The PDK used here is IHP SG13G2 with a modified .lib file: the timing, capacitance and power values were changed, while the .lef, .gds and wire RC files are unchanged. All results below are for the modified .lib, and differ from what the original PDK gives.

## src/rtl/target_ctrl_if.sv

```systemverilog
// Signal bundle between the reaction-game controller and its surroundings.
//
// Signalling protocol: there is no valid/ready back-pressure anywhere on this
// bundle. start, tick_ms and click are single-cycle strobes sampled on the
// rising clock edge; new_ball, hit and miss are single-cycle registered
// strobes. The position generator must present ball_x/ball_y on the cycle
// after new_ball, and the controller always takes it on that cycle.
// ball_visible, tgt_x/tgt_y and the counters are registered levels.
// dbg_state mirrors the controller state encoding for observation only.
interface target_ctrl_if;
   logic        start;
   logic        tick_ms;
   logic        click;
   logic [9:0]  cursor_x;
   logic [9:0]  cursor_y;
   logic [9:0]  ball_x;
   logic [9:0]  ball_y;
   logic        new_ball;
   logic        ball_visible;
   logic [9:0]  tgt_x;
   logic [9:0]  tgt_y;
   logic        hit;
   logic        miss;
   logic [7:0]  score;
   logic [7:0]  misses;
   logic [11:0] react_ms;
   logic [7:0]  round_no;
   logic        done;
   logic [2:0]  dbg_state;

   modport master (
      output start, tick_ms, click, cursor_x, cursor_y, ball_x, ball_y,
      input  new_ball, ball_visible, tgt_x, tgt_y, hit, miss, score, misses,
             react_ms, round_no, done, dbg_state
   );

   modport slave (
      input  start, tick_ms, click, cursor_x, cursor_y, ball_x, ball_y,
      output new_ball, ball_visible, tgt_x, tgt_y, hit, miss, score, misses,
             react_ms, round_no, done, dbg_state
   );
endinterface

```

## src/rtl/target_ctrl.sv

```systemverilog
// Reaction-time target game controller.
// A round requests a target position, shows the target, then scores a click
// inside the box as a hit (recording the reaction time) and a click outside it
// or a timeout as a miss. A blank gap separates rounds; after the configured
// number of rounds the game parks in DONE until the next start.
module target_ctrl #(
   parameter int BALL_SIZE  = 48,
   parameter int TIMEOUT_MS = 1500,
   parameter int GAP_MS     = 500,
   parameter int ROUNDS     = 20
) (
   input  logic         clk,
   input  logic         rst,
   target_ctrl_if.slave bus
);

   typedef enum logic [2:0] {
      S_IDLE = 3'd0,
      S_REQ  = 3'd1,
      S_LOAD = 3'd2,
      S_SHOW = 3'd3,
      S_GAP  = 3'd4,
      S_DONE = 3'd5
   } state_t;

   // Parameters narrowed once so every compare below is width-matched.
   localparam logic [10:0] C_BALL    = 11'(BALL_SIZE);
   localparam logic [16:0] C_TIMEOUT = 17'(TIMEOUT_MS);
   localparam logic [16:0] C_GAP     = 17'(GAP_MS);
   localparam logic [7:0]  C_ROUNDS  = 8'(ROUNDS);

   // State and registered outputs
   state_t      r_state;
   logic [15:0] r_ms;
   logic [15:0] r_gap;
   logic        r_new_ball;
   logic        r_visible;
   logic        r_hit;
   logic        r_miss;
   logic        r_done;
   logic [7:0]  r_score;
   logic [7:0]  r_misses;
   logic [11:0] r_react;
   logic [7:0]  r_round;
   logic [9:0]  r_tgt_x;
   logic [9:0]  r_tgt_y;

   // Next-state values
   state_t      w_state_nxt;
   logic [15:0] w_ms;
   logic [15:0] w_gap;
   logic        w_new_ball;
   logic        w_visible;
   logic        w_hit;
   logic        w_miss;
   logic        w_done;
   logic [7:0]  w_score;
   logic [7:0]  w_misses;
   logic [11:0] w_react;
   logic [7:0]  w_round;
   logic [9:0]  w_tgt_x;
   logic [9:0]  w_tgt_y;

   // Hit-box test, one bit wider than the screen so tgt+BALL_SIZE never wraps.
   logic [10:0] w_cx;
   logic [10:0] w_cy;
   logic [10:0] w_tx;
   logic [10:0] w_ty;
   logic        w_in_x;
   logic        w_in_y;
   logic        w_in_box;

   // Round events
   logic        w_ms_last;
   logic        w_gap_last;
   logic [11:0] w_ms_sat;

   assign w_cx     = {1'b0, bus.cursor_x};
   assign w_cy     = {1'b0, bus.cursor_y};
   assign w_tx     = {1'b0, r_tgt_x};
   assign w_ty     = {1'b0, r_tgt_y};
   assign w_in_x   = (w_cx >= w_tx) && (w_cx < (w_tx + C_BALL));
   assign w_in_y   = (w_cy >= w_ty) && (w_cy < (w_ty + C_BALL));
   assign w_in_box = w_in_x && w_in_y;

   // The tick that would bring the ms counter up to the timeout ends the round.
   assign w_ms_last  = (r_state == S_SHOW) && bus.tick_ms &&
                       (({1'b0, r_ms} + 17'd1) >= C_TIMEOUT);
   // The tick that completes the blank period ends the gap.
   assign w_gap_last = (r_state == S_GAP) && bus.tick_ms &&
                       (({1'b0, r_gap} + 17'd1) >= C_GAP);
   assign w_ms_sat   = (r_ms > 16'd4095) ? 12'hFFF : r_ms[11:0];

   // State register
   always_ff @(posedge clk) begin
      if (rst) begin
         r_state <= S_IDLE;
      end else begin
         r_state <= w_state_nxt;
      end
   end

   // Next-state decode; a click in SHOW takes priority over a same-cycle timeout
   always_comb begin
      w_state_nxt = r_state;
      case (r_state)
         S_IDLE: if (bus.start) w_state_nxt = S_REQ;
         S_REQ:  w_state_nxt = S_LOAD;
         S_LOAD: w_state_nxt = S_SHOW;
         S_SHOW: if (bus.click || w_ms_last) w_state_nxt = S_GAP;
         S_GAP: begin
            if (w_gap_last) begin
               // round_no already counts the round that just finished
               w_state_nxt = (r_round < C_ROUNDS) ? S_REQ : S_DONE;
            end
         end
         S_DONE: if (bus.start) w_state_nxt = S_REQ;
         default: w_state_nxt = S_IDLE;
      endcase
   end

   // Output and datapath next values, registered below
   always_comb begin
      w_new_ball = (w_state_nxt == S_REQ);
      w_visible  = (w_state_nxt == S_SHOW);
      w_done     = (w_state_nxt == S_DONE);
      w_hit      = 1'b0;
      w_miss     = 1'b0;
      w_score    = r_score;
      w_misses   = r_misses;
      w_react    = r_react;
      w_round    = r_round;
      w_tgt_x    = r_tgt_x;
      w_tgt_y    = r_tgt_y;
      w_ms       = r_ms;
      w_gap      = r_gap;
      case (r_state)
         S_IDLE, S_DONE: begin
            if (bus.start) begin
               w_score  = 8'd0;
               w_misses = 8'd0;
               w_round  = 8'd0;
               w_react  = 12'd0;
            end
         end
         S_LOAD: begin
            // Generator answers on the cycle after the new_ball request.
            w_tgt_x = bus.ball_x;
            w_tgt_y = bus.ball_y;
            w_ms    = 16'd0;
         end
         S_SHOW: begin
            if (bus.click) begin
               if (w_in_box) begin
                  w_hit   = 1'b1;
                  w_score = (r_score == 8'hFF) ? r_score : r_score + 8'd1;
                  w_react = w_ms_sat;
               end else begin
                  w_miss   = 1'b1;
                  w_misses = (r_misses == 8'hFF) ? r_misses : r_misses + 8'd1;
               end
            end else if (w_ms_last) begin
               w_miss   = 1'b1;
               w_misses = (r_misses == 8'hFF) ? r_misses : r_misses + 8'd1;
            end else if (bus.tick_ms && (r_ms != 16'hFFFF)) begin
               w_ms = r_ms + 16'd1;
            end
            if (w_state_nxt == S_GAP) begin
               w_round = (r_round == 8'hFF) ? r_round : r_round + 8'd1;
               w_gap   = 16'd0;
            end
         end
         S_GAP: begin
            if (bus.tick_ms && (r_gap != 16'hFFFF)) begin
               w_gap = r_gap + 16'd1;
            end
         end
         default: ;
      endcase
   end

   // Output and datapath registers
   always_ff @(posedge clk) begin
      if (rst) begin
         r_ms       <= 16'd0;
         r_gap      <= 16'd0;
         r_new_ball <= 1'b0;
         r_visible  <= 1'b0;
         r_hit      <= 1'b0;
         r_miss     <= 1'b0;
         r_done     <= 1'b0;
         r_score    <= 8'd0;
         r_misses   <= 8'd0;
         r_react    <= 12'd0;
         r_round    <= 8'd0;
         r_tgt_x    <= 10'd0;
         r_tgt_y    <= 10'd0;
      end else begin
         r_ms       <= w_ms;
         r_gap      <= w_gap;
         r_new_ball <= w_new_ball;
         r_visible  <= w_visible;
         r_hit      <= w_hit;
         r_miss     <= w_miss;
         r_done     <= w_done;
         r_score    <= w_score;
         r_misses   <= w_misses;
         r_react    <= w_react;
         r_round    <= w_round;
         r_tgt_x    <= w_tgt_x;
         r_tgt_y    <= w_tgt_y;
      end
   end

   assign bus.new_ball     = r_new_ball;
   assign bus.ball_visible = r_visible;
   assign bus.hit          = r_hit;
   assign bus.miss         = r_miss;
   assign bus.done         = r_done;
   assign bus.score        = r_score;
   assign bus.misses       = r_misses;
   assign bus.react_ms     = r_react;
   assign bus.round_no     = r_round;
   assign bus.tgt_x        = r_tgt_x;
   assign bus.tgt_y        = r_tgt_y;
   assign bus.dbg_state    = r_state;

endmodule

```

## src/flat_wrapper.sv

```systemverilog
// flat-port wrapper written by rule: the top's interface ports become plain ports
module target_ctrl_flat 
#(
   parameter int BALL_SIZE  = 48,
   parameter int TIMEOUT_MS = 1500,
   parameter int GAP_MS     = 500,
   parameter int ROUNDS     = 20
)
  (clk, rst, bus_start, bus_tick_ms, bus_click, bus_cursor_x, bus_cursor_y, bus_ball_x, bus_ball_y, bus_new_ball, bus_ball_visible, bus_tgt_x, bus_tgt_y, bus_hit, bus_miss, bus_score, bus_misses, bus_react_ms, bus_round_no, bus_done, bus_dbg_state);
  target_ctrl_if bus_i ();
  input  logic clk;
  input  logic rst;
  input wire logic [$bits(bus_i.start)-1:0] bus_start;
  input wire logic [$bits(bus_i.tick_ms)-1:0] bus_tick_ms;
  input wire logic [$bits(bus_i.click)-1:0] bus_click;
  input wire logic [$bits(bus_i.cursor_x)-1:0] bus_cursor_x;
  input wire logic [$bits(bus_i.cursor_y)-1:0] bus_cursor_y;
  input wire logic [$bits(bus_i.ball_x)-1:0] bus_ball_x;
  input wire logic [$bits(bus_i.ball_y)-1:0] bus_ball_y;
  output wire logic [$bits(bus_i.new_ball)-1:0] bus_new_ball;
  output wire logic [$bits(bus_i.ball_visible)-1:0] bus_ball_visible;
  output wire logic [$bits(bus_i.tgt_x)-1:0] bus_tgt_x;
  output wire logic [$bits(bus_i.tgt_y)-1:0] bus_tgt_y;
  output wire logic [$bits(bus_i.hit)-1:0] bus_hit;
  output wire logic [$bits(bus_i.miss)-1:0] bus_miss;
  output wire logic [$bits(bus_i.score)-1:0] bus_score;
  output wire logic [$bits(bus_i.misses)-1:0] bus_misses;
  output wire logic [$bits(bus_i.react_ms)-1:0] bus_react_ms;
  output wire logic [$bits(bus_i.round_no)-1:0] bus_round_no;
  output wire logic [$bits(bus_i.done)-1:0] bus_done;
  output wire logic [$bits(bus_i.dbg_state)-1:0] bus_dbg_state;
  assign bus_i.start = bus_start;
  assign bus_i.tick_ms = bus_tick_ms;
  assign bus_i.click = bus_click;
  assign bus_i.cursor_x = bus_cursor_x;
  assign bus_i.cursor_y = bus_cursor_y;
  assign bus_i.ball_x = bus_ball_x;
  assign bus_i.ball_y = bus_ball_y;
  assign bus_new_ball = bus_i.new_ball;
  assign bus_ball_visible = bus_i.ball_visible;
  assign bus_tgt_x = bus_i.tgt_x;
  assign bus_tgt_y = bus_i.tgt_y;
  assign bus_hit = bus_i.hit;
  assign bus_miss = bus_i.miss;
  assign bus_score = bus_i.score;
  assign bus_misses = bus_i.misses;
  assign bus_react_ms = bus_i.react_ms;
  assign bus_round_no = bus_i.round_no;
  assign bus_done = bus_i.done;
  assign bus_dbg_state = bus_i.dbg_state;
  target_ctrl #(.BALL_SIZE(BALL_SIZE), .TIMEOUT_MS(TIMEOUT_MS), .GAP_MS(GAP_MS), .ROUNDS(ROUNDS)) u_core (.clk(clk), .rst(rst), .bus(bus_i));
endmodule
```

## config.mk

```make
export PLATFORM = ihp-sg13g2
export DESIGN_NAME = target_ctrl_flat
export DESIGN_NICKNAME = d
export VERILOG_FILES = /design/src/rtl/target_ctrl_if.sv /design/src/rtl/target_ctrl.sv /design/src/flat_wrapper.sv
export SDC_FILE = /design/constraint.sdc
export NUM_CORES = 1
export LEC_CHECK = 0
export BUFFER_PORTS_ARGS = -buffer_cell sg13g2_buf_2
export CORE_MARGIN = 20
export CORE_UTILIZATION = 50
export CTS_CLUSTER_SIZE = 7
export DETAILED_ROUTE_END_ITERATION = 8
export GPL_TIMING_DRIVEN = 0
export LIB_FILES = /design/modified/sg13g2_stdcell_typ_1p20V_25C.lib
export PLACE_DENSITY = 0.74
export SLEW_MARGIN = 20
export SYNTH_ARGS = -nofsm -noshare
export SYNTH_HDL_FRONTEND = slang
export SYNTH_SLANG_ARGS = --single-unit
```

## constraint.sdc

```tcl
create_clock -name clk -period 1.72 [get_ports clk]
set_input_delay 0.086 -clock clk [delete_from_list [all_inputs] [get_ports clk]]
set_output_delay 0.086 -clock clk [all_outputs]
set_load 0.02 [all_outputs]
```

## ihp-sg13g2_excerpts/config.mk

```make
# Excerpt of ihp-sg13g2/config.mk
# A value set with ?= is a default, which the design's own settings replace.
export DONT_USE_CELLS += \
sg13g2_lgcp_1 \
sg13g2_sighold \
sg13g2_slgcp_1 \
sg13g2_dfrbp_2
export IO_PLACER_V ?= Metal2
export IO_PLACER_H ?= Metal3
export CORE_MARGIN ?= 17.5
export PLACE_DENSITY ?= 0.65
export MIN_ROUTING_LAYER    ?= Metal2
export MAX_ROUTING_LAYER    ?= Metal5
```

## ihp-sg13g2_excerpts/tech.lef

```lef
# Excerpt of ihp-sg13g2/lef/sg13g2_tech.lef
LAYER Metal1
  TYPE ROUTING ;
  DIRECTION HORIZONTAL ;
  PITCH 0.42 ;
  WIDTH 0.16 ;
END Metal1
LAYER Metal2
  TYPE ROUTING ;
  DIRECTION VERTICAL ;
  PITCH 0.48 ;
  WIDTH 0.20 ;
END Metal2
LAYER Metal3
  TYPE ROUTING ;
  DIRECTION HORIZONTAL ;
  PITCH 0.42 ;
  WIDTH 0.20 ;
END Metal3
LAYER Metal4
  TYPE ROUTING ;
  DIRECTION VERTICAL ;
  PITCH 0.48 ;
  WIDTH 0.20 ;
END Metal4
LAYER Metal5
  TYPE ROUTING ;
  DIRECTION HORIZONTAL ;
  PITCH 0.42 ;
  WIDTH 0.20 ;
END Metal5
# Excerpt of ihp-sg13g2/lef/sg13g2_stdcell.lef
SITE CoreSite
  CLASS CORE ;
  SIZE 0.48 BY 3.78 ;
END CoreSite
```

## ihp-sg13g2_excerpts/setRC.tcl

```tcl
# Excerpt of ihp-sg13g2/setRC.tcl
# kohm/um and pF/um, for estimates until the routed wires are extracted.
set_layer_rc -layer Metal2 -resistance 2.53519E-03 -capacitance 1.69121E-04
set_layer_rc -layer Metal3 -resistance 1.54329E-03 -capacitance 1.82832E-04
set_layer_rc -layer Metal4 -resistance 6.31424E-04 -capacitance 1.66454E-04
set_layer_rc -layer Metal5 -resistance 6.84051E-04 -capacitance 8.57431E-05
set_wire_rc -signal -resistance 2.07259E-03 -capacitance 1.73072E-04
set_wire_rc -clock -resistance 2.48603E-03 -capacitance 1.44812E-04
```

## ihp-sg13g2_excerpts/modified/cells.lib

```liberty
/* Modified .lib (not the original IHP SG13G2 values) */
/* An excerpt, not the whole library; the values are the modified ones that the flow read. Cells:
   for some kinds of gate, the type with the most total area after synthesis of the first run. Some
   cells of the worst setup path after layout of the first run are included. Some of that path's
   arcs have their delay table, with only the index points near the path's slews and loads. Of an
   arc's conditions, only those that set its delay on the path are kept. Further tables are
   examples, with their first few index points only. Other cells, attributes and tables are omitted.
   */
/* /design/modified/sg13g2_stdcell_typ_1p20V_25C.lib (modified) */
library (sg13g2_stdcell_typ_1p20V_25C) {
  delay_model : table_lookup;
  capacitive_load_unit (1,pf);
  leakage_power_unit : "1pW";
  time_unit : "1ns";
  voltage_unit : "1V";
  input_threshold_pct_fall : 50;
  input_threshold_pct_rise : 50;
  nom_voltage : 1.2;
  output_threshold_pct_fall : 50;
  output_threshold_pct_rise : 50;
  slew_lower_threshold_pct_fall : 20;
  slew_lower_threshold_pct_rise : 20;
  slew_upper_threshold_pct_fall : 80;
  slew_upper_threshold_pct_rise : 80;
  power_lut_template (POWER_7x7ds1) {
    variable_1 : input_transition_time;
    variable_2 : total_output_net_capacitance;
  }
  lu_table_template (TIMING_DELAY_7x7ds1) {
    variable_1 : input_net_transition;
    variable_2 : total_output_net_capacitance;
  }
  power_lut_template (passive_POWER_7x1ds1) {
    variable_1 : input_transition_time;
  }
  cell (sg13g2_a21o_1) {
    area : 12.7008;
    pin (X) {
      direction : "output";
      function : "((A1*A2)+B1)";
      max_capacitance : 0.3;
      timing () {
        related_pin : "A1";
        timing_sense : positive_unate;
        timing_type : combinational;
        when : "!B1";
        cell_rise (TIMING_DELAY_7x7ds1) {
          index_1 ("0.0186, 0.0966");
          index_2 ("0.001, 0.0234, 0.039");
          values ( \
            "0.0791533, 0.148431, 0.191564", \
            "0.11431, 0.18371, 0.226822" \
          );
        }
      }
    }
    pin (A1) {
      direction : "input";
      capacitance : 0.00220124;
      rise_capacitance : 0.00219508;
      fall_capacitance : 0.0022074;
    }
    pin (A2) {
      direction : "input";
      capacitance : 0.00227395;
      rise_capacitance : 0.00230963;
      fall_capacitance : 0.00223826;
    }
    pin (B1) {
      direction : "input";
      capacitance : 0.00213162;
      rise_capacitance : 0.00218373;
      fall_capacitance : 0.00207952;
    }
  }
  cell (sg13g2_a21oi_1) {
    area : 9.072;
    cell_leakage_power : 85.8578;
    pin (Y) {
      direction : "output";
      function : "!((A1*A2)+B1)";
      max_capacitance : 0.3;
      internal_power () {
        related_pin : "B1";
        rise_power (POWER_7x7ds1) {
          index_1 ("0.0186, 0.0966, 0.174");
          index_2 ("0.001, 0.0234");
          values ( \
            "0.00310874, 0.003729", \
            "0.00302634, 0.00338401", \
            "0.00323981, 0.0032779" \
          );
        }
      }
    }
    pin (A1) {
      direction : "input";
      capacitance : 0.00244128;
      rise_capacitance : 0.0024186;
      fall_capacitance : 0.00246396;
    }
    pin (A2) {
      direction : "input";
      capacitance : 0.00247009;
      rise_capacitance : 0.00250761;
      fall_capacitance : 0.00243256;
    }
    pin (B1) {
      direction : "input";
      capacitance : 0.00233141;
      rise_capacitance : 0.00238853;
      fall_capacitance : 0.00227431;
    }
  }
  cell (sg13g2_and2_1) {
    area : 9.072;
    cell_leakage_power : 57.7962;
    pin (X) {
      direction : "output";
      function : "(A*B)";
      max_capacitance : 0.3;
    }
    pin (A) {
      direction : "input";
      capacitance : 0.00233916;
      rise_capacitance : 0.00234082;
      fall_capacitance : 0.00233748;
    }
    pin (B) {
      direction : "input";
      capacitance : 0.00233323;
      rise_capacitance : 0.00238234;
      fall_capacitance : 0.00228412;
    }
  }
  cell (sg13g2_and3_2) {
    area : 12.7008;
    pin (X) {
      direction : "output";
      function : "(A*B*C)";
      max_capacitance : 0.6;
      timing () {
        related_pin : "B";
        timing_sense : positive_unate;
        timing_type : combinational;
        cell_fall (TIMING_DELAY_7x7ds1) {
          index_1 ("0.0186, 0.0966");
          index_2 ("0.001, 0.0468");
          values ( \
            "0.0665524, 0.122804", \
            "0.100593, 0.157518" \
          );
        }
      }
    }
    pin (A) {
      direction : "input";
      capacitance : 0.0023501;
      rise_capacitance : 0.00234667;
      fall_capacitance : 0.00235353;
    }
    pin (B) {
      direction : "input";
      capacitance : 0.00232204;
      rise_capacitance : 0.00236516;
      fall_capacitance : 0.00227892;
    }
    pin (C) {
      direction : "input";
      capacitance : 0.00232561;
      rise_capacitance : 0.00237908;
      fall_capacitance : 0.00227214;
    }
  }
  cell (sg13g2_buf_1) {
    area : 7.2576;
    cell_leakage_power : 45.23;
    pin (X) {
      direction : "output";
      function : "A";
      max_capacitance : 0.3;
    }
    pin (A) {
      direction : "input";
      capacitance : 0.00237656;
      rise_capacitance : 0.00240737;
      fall_capacitance : 0.00234575;
    }
  }
  cell (sg13g2_buf_4) {
    area : 14.5152;
    pin (X) {
      direction : "output";
      function : "A";
      max_capacitance : 1.2;
      timing () {
        related_pin : "A";
        timing_sense : positive_unate;
        timing_type : combinational;
        cell_fall (TIMING_DELAY_7x7ds1) {
          index_1 ("0.0186, 0.0966, 0.174, 0.3294");
          index_2 ("0.001, 0.0936");
          values ( \
            "0.0643179, 0.130445", \
            "0.10284, 0.170007", \
            "0.128261, 0.197576", \
            "0.164433, 0.238738" \
          );
        }
      }
    }
    pin (A) {
      direction : "input";
      capacitance : 0.00388726;
      rise_capacitance : 0.00405216;
      fall_capacitance : 0.00372237;
    }
  }
  cell (sg13g2_dfrbpq_1) {
    area : 48.9888;
    cell_leakage_power : 265.468;
    pin (Q) {
      direction : "output";
      function : "IQ";
      max_capacitance : 0.3;
      timing () {
        related_pin : "CLK";
        timing_sense : non_unate;
        timing_type : rising_edge;
        cell_rise (TIMING_DELAY_7x7ds1) {
          index_1 ("0.0186, 0.0966");
          index_2 ("0.001, 0.0234");
          values ( \
            "0.156312, 0.221556", \
            "0.193883, 0.259702" \
          );
        }
      }
    }
    pin (CLK) {
      direction : "input";
      capacitance : 0.00224344;
      rise_capacitance : 0.00240517;
      fall_capacitance : 0.00205475;
      internal_power () {
        rise_power (passive_POWER_7x1ds1) {
          index_1 ("0.0186, 0.0966, 0.174");
          values ( \
            "0.00950025, 0.00916803, 0.00919073" \
          );
        }
      }
    }
    pin (D) {
      direction : "input";
      capacitance : 0.00114989;
      rise_capacitance : 0.00114172;
      fall_capacitance : 0.00115807;
    }
    pin (RESET_B) {
      direction : "input";
      capacitance : 0.00412019;
      rise_capacitance : 0.00412824;
      fall_capacitance : 0.00411349;
    }
    ff (IQ,IQN) {
      clear : "RESET_B'";
      clocked_on : "CLK";
      next_state : "D";
    }
  }
  cell (sg13g2_inv_1) {
    area : 5.4432;
    cell_leakage_power : 33.3917;
    pin (Y) {
      direction : "output";
      function : "!(A)";
      max_capacitance : 0.3;
      timing () {
        related_pin : "A";
        timing_sense : negative_unate;
        timing_type : combinational;
        cell_rise (TIMING_DELAY_7x7ds1) {
          index_1 ("0.0186, 0.0966, 0.174");
          index_2 ("0.001, 0.0234, 0.039");
          values ( \
            "0.0135727, 0.056032, 0.0845704", \
            "0.02629, 0.0840701, 0.113746", \
            "0.0326431, 0.10628, 0.139416" \
          );
        }
      }
    }
    pin (A) {
      direction : "input";
      capacitance : 0.00321154;
      rise_capacitance : 0.0032695;
      fall_capacitance : 0.0031536;
    }
  }
  cell (sg13g2_mux2_1) {
    area : 18.144;
    cell_leakage_power : 130.56;
    pin (X) {
      direction : "output";
      function : "(!S*A0)+(S*A1)";
      max_capacitance : 0.3;
      timing () {
        related_pin : "A0";
        timing_sense : positive_unate;
        timing_type : combinational;
        cell_rise (TIMING_DELAY_7x7ds1) {
          index_1 ("0.0186, 0.0966");
          index_2 ("0.001, 0.0234");
          values ( \
            "0.0762072, 0.144328", \
            "0.110464, 0.178905" \
          );
        }
      }
    }
    pin (A0) {
      direction : "input";
      capacitance : 0.00294738;
      rise_capacitance : 0.00299239;
      fall_capacitance : 0.00290236;
    }
    pin (A1) {
      direction : "input";
      capacitance : 0.00305769;
      rise_capacitance : 0.00310251;
      fall_capacitance : 0.00301286;
    }
    pin (S) {
      direction : "input";
      capacitance : 0.00535333;
      rise_capacitance : 0.00540239;
      fall_capacitance : 0.00530427;
    }
  }
  cell (sg13g2_nand2_1) {
    area : 7.2576;
    cell_leakage_power : 35.7481;
    pin (Y) {
      direction : "output";
      function : "!(A*B)";
      max_capacitance : 0.3;
    }
    pin (A) {
      direction : "input";
      capacitance : 0.00331882;
      rise_capacitance : 0.00336679;
      fall_capacitance : 0.00327085;
    }
    pin (B) {
      direction : "input";
      capacitance : 0.00342484;
      rise_capacitance : 0.00356043;
      fall_capacitance : 0.00328923;
    }
  }
  cell (sg13g2_nand4_1) {
    area : 10.8864;
    pin (Y) {
      direction : "output";
      function : "!(A*B*C*D)";
      max_capacitance : 0.3;
      timing () {
        related_pin : "C";
        timing_sense : negative_unate;
        timing_type : combinational;
        cell_fall (TIMING_DELAY_7x7ds1) {
          index_1 ("0.0186, 0.0966");
          index_2 ("0.001, 0.0234, 0.039");
          values ( \
            "0.0673112, 0.218547, 0.322678", \
            "0.089114, 0.244037, 0.348522" \
          );
        }
      }
    }
    pin (A) {
      direction : "input";
      capacitance : 0.00330168;
      rise_capacitance : 0.00333784;
      fall_capacitance : 0.00326552;
    }
    pin (B) {
      direction : "input";
      capacitance : 0.00346189;
      rise_capacitance : 0.00357303;
      fall_capacitance : 0.00335074;
    }
    pin (C) {
      direction : "input";
      capacitance : 0.00348343;
      rise_capacitance : 0.00360918;
      fall_capacitance : 0.00335768;
    }
    pin (D) {
      direction : "input";
      capacitance : 0.00344924;
      rise_capacitance : 0.00358946;
      fall_capacitance : 0.00330903;
    }
  }
  cell (sg13g2_nor3_1) {
    area : 9.072;
    cell_leakage_power : 40.8862;
    pin (Y) {
      direction : "output";
      function : "!(A+B+C)";
      max_capacitance : 0.3;
      timing () {
        related_pin : "A";
        timing_sense : negative_unate;
        timing_type : combinational;
        cell_rise (TIMING_DELAY_7x7ds1) {
          index_1 ("0.0186, 0.0966, 0.174");
          index_2 ("0.001, 0.0234, 0.039");
          values ( \
            "0.0598779, 0.21497, 0.321471", \
            "0.0798252, 0.236328, 0.343163", \
            "0.0919394, 0.253253, 0.360255" \
          );
        }
      }
    }
    pin (A) {
      direction : "input";
      capacitance : 0.00298087;
      rise_capacitance : 0.00294043;
      fall_capacitance : 0.0030213;
    }
    pin (B) {
      direction : "input";
      capacitance : 0.00299204;
      rise_capacitance : 0.00298252;
      fall_capacitance : 0.00300156;
    }
    pin (C) {
      direction : "input";
      capacitance : 0.00286977;
      rise_capacitance : 0.00294642;
      fall_capacitance : 0.00279313;
    }
  }
  cell (sg13g2_o21ai_1) {
    area : 9.072;
    cell_leakage_power : 64.5864;
    pin (Y) {
      direction : "output";
      function : "!((A1+A2)*B1)";
      max_capacitance : 0.3;
      timing () {
        related_pin : "A1";
        timing_sense : negative_unate;
        timing_type : combinational;
        cell_rise (TIMING_DELAY_7x7ds1) {
          index_1 ("0.0186, 0.0966");
          index_2 ("0.001, 0.0234, 0.039");
          values ( \
            "0.0427786, 0.143121, 0.21183", \
            "0.0610229, 0.16386, 0.23275" \
          );
        }
      }
      internal_power () {
        related_pin : "B1";
        rise_power (POWER_7x7ds1) {
          index_1 ("0.0186, 0.0966, 0.174");
          index_2 ("0.001, 0.0234");
          values ( \
            "0.00139817, 0.00182217", \
            "0.00127155, 0.00162731", \
            "0.00139397, 0.00150788" \
          );
        }
      }
    }
    pin (A1) {
      direction : "input";
      capacitance : 0.00340527;
      rise_capacitance : 0.00349882;
      fall_capacitance : 0.00331171;
    }
    pin (A2) {
      direction : "input";
      capacitance : 0.00337401;
      rise_capacitance : 0.00356282;
      fall_capacitance : 0.0031852;
    }
    pin (B1) {
      direction : "input";
      capacitance : 0.00324173;
      rise_capacitance : 0.00333262;
      fall_capacitance : 0.00315084;
    }
  }
  cell (sg13g2_or4_1) {
    area : 14.5152;
    cell_leakage_power : 48.4025;
    pin (X) {
      direction : "output";
      function : "(A+B+C+D)";
      max_capacitance : 0.3;
      timing () {
        related_pin : "C";
        timing_sense : positive_unate;
        timing_type : combinational;
        cell_fall (TIMING_DELAY_7x7ds1) {
          index_1 ("0.0186, 0.0966");
          index_2 ("0.001, 0.0234, 0.039");
          values ( \
            "0.157926, 0.240233, 0.279938", \
            "0.182272, 0.265186, 0.30473" \
          );
        }
      }
    }
    pin (A) {
      direction : "input";
      capacitance : 0.00295015;
      rise_capacitance : 0.00296516;
      fall_capacitance : 0.00293514;
    }
    pin (B) {
      direction : "input";
      capacitance : 0.00284675;
      rise_capacitance : 0.00288676;
      fall_capacitance : 0.00280675;
    }
    pin (C) {
      direction : "input";
      capacitance : 0.0028094;
      rise_capacitance : 0.00286752;
      fall_capacitance : 0.0027513;
    }
    pin (D) {
      direction : "input";
      capacitance : 0.00271581;
      rise_capacitance : 0.00283469;
      fall_capacitance : 0.00259693;
    }
  }
  cell (sg13g2_tiehi) {
    area : 7.2576;
    cell_leakage_power : 34.259;
    pin (L_HI) {
      direction : "output";
      function : "1";
    }
  }
  cell (sg13g2_xnor2_1) {
    area : 14.5152;
    cell_leakage_power : 101.279;
    pin (Y) {
      direction : "output";
      function : "!(A^B)";
      max_capacitance : 0.3;
      timing () {
        related_pin : "A";
        timing_sense : non_unate;
        timing_type : combinational;
        cell_rise (TIMING_DELAY_7x7ds1) {
          index_1 ("0.0186, 0.0966, 0.174");
          index_2 ("0.001, 0.0234, 0.039");
          values ( \
            "0.0386212, 0.132355, 0.196206", \
            "0.0581758, 0.155194, 0.219304", \
            "0.0703235, 0.174921, 0.239585" \
          );
        }
      }
    }
    pin (A) {
      direction : "input";
      capacitance : 0.00646506;
      rise_capacitance : 0.00650323;
      fall_capacitance : 0.00642689;
    }
    pin (B) {
      direction : "input";
      capacitance : 0.00585156;
      rise_capacitance : 0.00587605;
      fall_capacitance : 0.00582706;
    }
  }
}
```

Results with the modified .lib:
-- Use of the excerpt's cells after synthesis of the first run
- cells by type (cell ; count ; total area (µm²)):
    dfrbpq_1 ; 96 ; 4702.9
    o21ai_1 ; 79 ; 716.7
    a21oi_1 ; 73 ; 662.3
    nand2_1 ; 84 ; 609.6
    nor3_1 ; 44 ; 399.2
    and2_1 ; 29 ; 263.1
    buf_1 ; 35 ; 254.0
    nand4_1 ; 18 ; 196.0
    inv_1 ; 27 ; 147.0
    a21o_1 ; 10 ; 127.0
    buf_4 ; 8 ; 116.1
    mux2_1 ; 6 ; 108.9
    or4_1 ; 5 ; 72.6
    xnor2_1 ; 2 ; 29.0
    and3_2 ; 2 ; 25.4
    tiehi ; 1 ; 7.3
    other types (19) ; 210 ; 2077.3
    total ; 729 ; 10514.3

-- Cell delays on the worst setup path of the routed design of the first run
Loads are pin plus wire capacitance. Wire resistance can move a delay away from a plain table lookup.
- path kind: reg-to-reg
- launch clock arrival: 0.3096 ns
- arc by arc (cell ; arc ; transitions ; wire delay to the input (ns) ; slew at the input (ns) ; output load (pF) ; arc delay (ns) ; output arrival (ns)):
    dfrbpq_1 ; CLK->Q ; rise->rise ; 0.0000 ; 0.0309 ; 0.0139 ; 0.1998 ; 0.5094
    buf_8 ; A->X ; rise->rise ; 0.0001 ; 0.0651 ; 0.0328 ; 0.0935 ; 0.6030
    nand2b_2 ; A_N->Y ; rise->rise ; 0.0007 ; 0.0317 ; 0.0146 ; 0.0806 ; 0.6844
    a21o_1 ; A1->X ; rise->rise ; 0.0001 ; 0.0392 ; 0.0052 ; 0.1014 ; 0.7858
    a21oi_1 ; A2->Y ; rise->fall ; 0.0000 ; 0.0355 ; 0.0062 ; 0.0709 ; 0.8568
    and3_2 ; B->X ; fall->fall ; 0.0000 ; 0.0566 ; 0.0050 ; 0.0880 ; 0.9449
    a221oi_1 ; B2->Y ; fall->rise ; 0.0000 ; 0.0216 ; 0.0039 ; 0.1317 ; 1.0766
    buf_2 ; A->X ; rise->rise ; 0.0000 ; 0.1145 ; 0.0178 ; 0.1289 ; 1.2056
    nand4_1 ; C->Y ; rise->fall ; 0.0002 ; 0.0505 ; 0.0141 ; 0.1652 ; 1.3710
    buf_4 ; A->X ; fall->fall ; 0.0002 ; 0.1568 ; 0.0080 ; 0.1278 ; 1.4990
    buf_4 ; A->X ; fall->fall ; 0.0001 ; 0.0278 ; 0.0466 ; 0.1008 ; 1.5999
    or4_1 ; C->X ; fall->fall ; 0.0014 ; 0.0506 ; 0.0057 ; 0.1853 ; 1.7866
    nand3_1 ; B->Y ; fall->rise ; 0.0000 ; 0.0474 ; 0.0030 ; 0.0389 ; 1.8255
- arrival: 1.8256 ns
- data required time: 1.9120 ns
- slack: 0.0865 ns

Results with the modified .lib:
==> flow_summary.toml, run 1 <==
[flow_run]
cap_viol_max_count = 0

[setup_path]
crit_path_max_incr_delay_ns = 0.20
worstPathCellList = "buf_8, nand2b_2, a21o_1, a21oi_1, and3_2, a221oi_1, buf_2, nand4_1, buf_4, buf_4, or4_1, nand3_1"
worstSetupPathType = "flip-flop to flip-flop"
crit_arrival_ns = 1.83
cp-start-kind = "flip-flop"
cp_slowest_cell = "dfrbpq_1"
cp_max_fo = 8
worst_setup_path_end_kind = "flip-flop"
crit_top_cell = "buf_4"
required_ns = 1.91

[clocking]
cts_tree = "built"
cts.sinks = 96
cts-root-buf = "buf_8"
clock_path_buffers = 2
numCtsBuffers = 17
clk_latency_ns = 0.31
clk_pin_slew_worst_paths_ns = 0.03
ctsHtreeMaxLevel = 4

[drt]
wl_metal2_um = 13200
ant_nets = 0
drtIter0Drc = 383
metal4WireLength_um = 1230
vias = 6002
routed-wl-metal3_um = 9960
drc_errors = 0
avgRoutedWirePerCell_um = 24.3
vias_per_cell = 5.99
dr.pass1.iters = 4
wirelength_um = 24400

[layout]
instances_no_fill = 1002
layout.nets = 1049
final_layout_size_suffix_gt1_share_pct = 17.3
n_antenna_cell = 0
synthToLayoutAreaGrowth_pct = 29.5

[min_path]
min_path_type = "input pin to flip-flop"

[timing]
tightest_slew_ns = 0.277
setup_ws_ns = 0.0865
skew_ns = 0.00419
max_slew_margin_pct = 88.9
finalCritPeriodShare_pct = 95.0
hold_viol = 0
drv_fanout = 1
finalSetupViolCount = 0
fmax_ghz = 0.612
fin_crit_ns = 1.63
maxSlewViolCount = 0

[power]
finalPower_mw = 4.99
power_density_nw_per_um2 = 367
ir_drop_uv = 8660
leakage_nw = 272

[global_route]
grt_use_total_pct = 9.61
grt_pass1_wl_um = 38200
gr-total-overflow = 0
grt_pass1_vias = 5850
grt_max_degree = 17
antenna_found_initial = 0

[floorplanning]
core_area_um2 = 20200
taps = 0
die_y_um = 185
die-area_um2 = 34200
num_rows = 37
io_pins = 109
die_x_um = 185
start_util_pct = 52.0

[synthesis]
syn_inst = 729
syn_area_per_cell_um2 = 14.4
yosys_warnings = 1
synth_area_um2 = 10500
synth-seq-cells = 96
yosysSeqAreaShare_pct = 44.7
synth_cell_types = 35

[placed_design]
io_buffers = 108
gp_congestion = 0.497
placed_cells = 961
preCtsSetupSlack_ns = -0.362
place_hpwl_um = 19200

[outcome]
violations = "max-fanout violations"
status = "complete, but fails checks"
-- final timing paths --
check	start	to	slack, ns	cells after the start
worst max-delay path	u_core.bus.tgt_x[6]	u_core.bus.score[5]	0.09	12
worst min-delay path	rst	u_core.bus.score[5]	0.05	4
worst max register to register	u_core.bus.tgt_x[6]	u_core.bus.score[5]	0.09	12
worst min register to register	u_core.r_gap[5]	u_core.r_gap[5]	0.27	1
-- report_power, final --
part | internal [mW] | switching (mW) | total, mW
logic | 0.224 | 0.306 | 0.530
clock network | 1.14 | 0.637 | 1.78
registers | 2.65 | 0.0300 | 2.68
total | 4.02 | 0.973 | 4.99
-- cells in the final DEF (no fill, tap or decap), types with 4 or more instances in the layout --
cell type | netlist | layout
nand4_1 | 18 | 18
a21oi_1 | 73 | 73
tiehi | 1 | 96
a221oi_1 | 12 | 12
nor2_1 | 54 | 52
buf_4 | 8 | 11
buf_8 | 4 | 8
buf_16 | 0 | 16
nand2_1 | 84 | 82
nor2b_1 | 20 | 19
dfrbpq_1 | 96 | 93
a21o_1 | 10 | 10
o21ai_1 | 79 | 79
or3_1 | 4 | 4
and3_1 | 7 | 7
nand2b_1 | 32 | 32
buf_1 | 35 | 55
nand3_1 | 35 | 35
or4_1 | 5 | 5
nor4_1 | 7 | 7
and2_1 | 29 | 29
nor3_1 | 44 | 44
nor2_2 | 4 | 6
nand3b_1 | 10 | 10
buf_2 | 6 | 120
mux2_1 | 6 | 6
dlygate4sd3_1 | 0 | 21
inv_1 | 27 | 27
a22oi_1 | 4 | 4
-- timing repair --
action,in CTS,in global routing
setup endpoints to repair,26,42
resized for setup,13,19
pin swaps,2,9
hold endpoints to repair,21,0
setup buffers,1,5
hold buffers,21,0
-- cells by family (layout without fill, tap and decap cells) --
group           after synthesis  after routing  share of synthesized area [%]
simple gates                365            365                           31.0
compound gates              178            178                           16.4
flops                        96             96                           44.7
other cells                   1             96                         0.0690
xor+xnor                      3              3                          0.414
buf+inv                      80            258                           6.33
mux                           6              6                           1.04
-- sequential cells by signal (all words and copies together), names as in the netlist --
signal	cells
u_core.bus.ball_visible	1
u_core.bus.dbg_state	3
u_core.bus.done	1
u_core.bus.hit	1
u_core.bus.miss	1
u_core.bus.misses	8
u_core.bus.new_ball	1
u_core.bus.react_ms	12
u_core.bus.round_no	8
u_core.bus.score	8
u_core.bus.tgt_x	10
u_core.bus.tgt_y	10
u_core.r_gap	16
u_core.r_ms	16
-- layer usage --
| layer | GRT usage, % | up-vias | share of wire (%) |
|---|---|---|---|
| Metal1 | - | 3063 | - |
| Metal2 | 25.9 | 2686 | 54 |
| Metal3 | 13.8 | 251 | 41 |
| Metal4 | 0.212 | 2 | 5.0 |
| Metal5 | 0 | - | 0.012 |
-- cells in the mapped netlist, drive strengths merged --
cell	count	share of area [%]
tiehi	1	0.069
or4	5	0.69
a22oi	4	0.41
nor2	58	4.1
buf	53	4.9
a221oi	12	1.7
mux2	6	1.0
nand2	84	5.8
a21o	10	1.2
nor2b	21	1.8
nand4	18	1.9
and4	4	0.55
nand3	35	3.0
or2	3	0.26
inv	27	1.4
or3	4	0.48
nand2b	33	2.9
and2	29	2.5
nand3b	10	1.2
dfrbpq	96	45
xor2	1	0.14
nor3	45	4.0
xnor2	2	0.28
o21ai	79	6.8
a21oi	73	6.3
nor4	7	0.72
and3	9	1.1
-- metrics by stage --
stage / util, % / cell area [µm²] / setup TNS, ns / hold slack, ns
final: 67.4 / 13600 / 0 / 0.0537
after global routing: 67.4 / 13600 / -0.0717 / 0.0532
after CTS: 67.0 / 13500 / 0 / 0.0746
after detailed placement: 61.3 / 12400 / -4.92 / 0.254
after global placement: 60.3 / 12200 / 0 / 0.250
after floorplan: - / 11200 / 0 / 0.171
-- area by class of cell --
type / count / area [µm²]
sequential: 96 / 4710
inverter: 27 / 147
timing repair buffer: 164 / 1670
multi-input combinational: 552 / 5160
buffer: 50 / 488
fill: 1012 / 6590
tie: 96 / 697
clock buffer: 17 / 749
-- critical path, delay by kind of cell, from the launching register on --
kind | cells | cell delay (ns)
buf+inv | 4 | 0.45
simple gates | 5 | 0.57
compound gates | 3 | 0.30
flops | 1 | 0.20
(Power assumes the default switching activity.)
==> inputs of run 2 (changes only) <==
--- a/config.mk
+++ b/config.mk
@@ -12,6 +12,7 @@
 export DETAILED_ROUTE_END_ITERATION = 8
 export GPL_TIMING_DRIVEN = 0
 export LIB_FILES = /design/modified/sg13g2_stdcell_typ_1p20V_25C.lib
+export MAX_ROUTING_LAYER = Metal4
 export PLACE_DENSITY = 0.74
 export SLEW_MARGIN = 20
 export SYNTH_ARGS = -nofsm -noshare
Results with the modified .lib:
==> run 2 against run 1 <==
  * The run still ends with max-fanout violations unresolved
  * Largest cell class unchanged
  * Register-to-register slack about the same
  * Non-clock buffer count unchanged
  * Global-route usage increased by 3.7 points
  * Worst setup slack got worse by 0.0040 ns
  * Largest power group unchanged
  * Critical path depth unchanged
  * Sequential power about the same
  * Clock power about the same
  * Via count increased by 0.57%
  * Final cell count unchanged
  * Core utilization unchanged
  * Clock-buffer cell count unchanged
==> flow_summary.toml, run 2 (same netlist as run 1, synthesis figures left out) <==
[floorplanning]
die_y_um = 185
num_rows = 37
start_util_pct = 52.0
die_x_um = 185
io_pins = 109
die-area_um2 = 34200
core_area_um2 = 20200
taps = 0

[power]
power.switching_mw = 0.969
leakage_nw = 272
finalPower_mw = 4.99
combPwrFrac_pct = 10.6
p_int_mw = 4.02
ir_drop_uv = 8670
power_density_nw_per_um2 = 366
pwr-share-seq_pct = 53.8
swShare_pct = 19.4
pwr-share-clk_pct = 35.6

[global_route]
grt_use_total_pct = 13.4
grt_pass1_wl_um = 38400
grt_max_degree = 17
grt_pass1_vias = 5878
gr-total-overflow = 0
antenna_found_initial = 0

[placed_design]
gp_congestion = 0.613
io_buffers = 108
place_hpwl_um = 19200
placed_area_um2 = 12400

[outcome]
violations = "max-fanout violations"
status = "complete, but fails checks"

[setup_path]
worstSetupPathType = "flip-flop to flip-flop"
cp-start-kind = "flip-flop"
worst_setup_path_end_kind = "flip-flop"
crit_path_end = "u_core.r_ms[2]"
startpoint = "u_core.r_ms[1]"
cp_max_fo = 8
rr_startpoint = "u_core.r_ms[1]"
crit_arrival_ns = 1.82
r2r_end = "u_core.r_ms[2]"
ff2ff_setup_slack_ns = 0.08
r2r.worst_path.cells = 12
required_ns = 1.90

[timing]
fin_crit_ns = 1.64
max_slew_margin_pct = 88.4
drv_fanout = 1
finalSetupViolCount = 0
hold_viol = 0
hold-worst-slack_ns = 0.0558
skew_ns = 0.00371
fmax_ghz = 0.611
maxSlewViolCount = 0
tightest_slew_ns = 0.290
finalCritPeriodShare_pct = 95.2
setup_tns_ns = 0

[clocking]
clock_path_buffers = 2
clk_latency_ns = 0.31
numCtsBuffers = 17
ctsHtreeMaxLevel = 4
clk_pin_slew_worst_paths_ns = 0.03
cts-root-buf = "buf_8"
cts_tree = "built"
cts.sinks = 96

[drt]
drtIter0Drc = 385
drc_errors = 0
wirelength_um = 24500
dr.pass1.iters = 5
avgRoutedWirePerCell_um = 24.4
vias_per_cell = 6.02
ant_nets = 0
vias = 6036

[layout]
final_layout_size_suffix_gt1_share_pct = 17.3
design_area_um2 = 13600
layout_common_cells = "buf_2 (120), tiehi (96), dfrbpq_1 (93), nand2_1 (82), o21ai_1 (79)"
synthToLayoutAreaGrowth_pct = 29.5
n_antenna_cell = 0
layout.nets = 1049
layout_commonest_cell = "buf_2"

[flow_run]
cap_viol_max_count = 0

[min_path]
min_path_type = "input pin to flip-flop"
[run 2: cell counts in the layout (fill, tap and decap cells not counted)]
No cell type changed its count.
[run 2: repair_timing]
item,4_1_cts,5_1_grt
endpoints found under the setup margin,26,42
gates resized for setup,13,19
setup buffers,1,5
pin swaps,2,10
hold buffers,21,0
hold endpoints to repair,21,0
[run 2: power by group through the flow]
stage / Combinational (mW) / Clock [mW] / Sequential (mW)
after floorplan: 0.292 / 0 / 2.72
after global placement: 0.455 / 0 / 2.70
after detailed placement: 0.486 / 0 / 2.70
after CTS: 0.517 / 1.80 / 2.68
after global routing: 0.584 / 1.88 / 2.69
final: 0.531 / 1.77 / 2.68
[run 2: area by class of cell]
class / count / area (µm²)
tie: 96 / 697
multi-input combinational: 552 / 5160
fill: 1012 / 6590
buffer: 50 / 488
inverter: 27 / 147
clock buffer: 17 / 749
sequential: 96 / 4710
timing repair buffer: 164 / 1670
[run 2: routing by layer]
layer	up-vias	wire [µm]	GRT usage (%)
Metal3	245	10000	13.8
Metal4	0	1110	0.212
Metal1	3066	-	-
Metal5	-	0	-
Metal2	2725	13300	25.9
[run 2: worst max-delay path: stages (launching register included)]
cell	delay, ns
dfrbpq_1	0.17
buf_4	0.11
and3_2	0.14
and4_1	0.19
and2_1	0.13
and4_1	0.16
a221oi_1	0.11
and2_1	0.12
nor2b_2	0.07
buf_4	0.11
buf_2	0.13
o21ai_1	0.06
o21ai_1	0.03
[run 2: stage by stage]
step	cells	setup WS (ns)	util [%]
after floorplan	824	0.280	-
after global placement	932	0.156	60.3
after detailed placement	961	-0.362	61.3
after CTS	1000	0.0156	67.0
after global routing	1002	-0.0210	67.4
final	1002	0.0825	67.4
[run 2: worst min path at each step]
stage	start	endpoint	slack, ns	cells past startpoint
floorplan	bus_tick_ms	u_core.r_gap[13]	0.17	2
global placement	bus_ball_x[4]	u_core.bus.tgt_x[4]	0.25	3
detailed placement	bus_ball_y[6]	u_core.bus.tgt_y[6]	0.25	3
CTS	bus_click	u_core.bus.hit	0.07	7
global route	rst	u_core.bus.score[5]	0.05	4
finish	rst	u_core.bus.score[5]	0.06	4
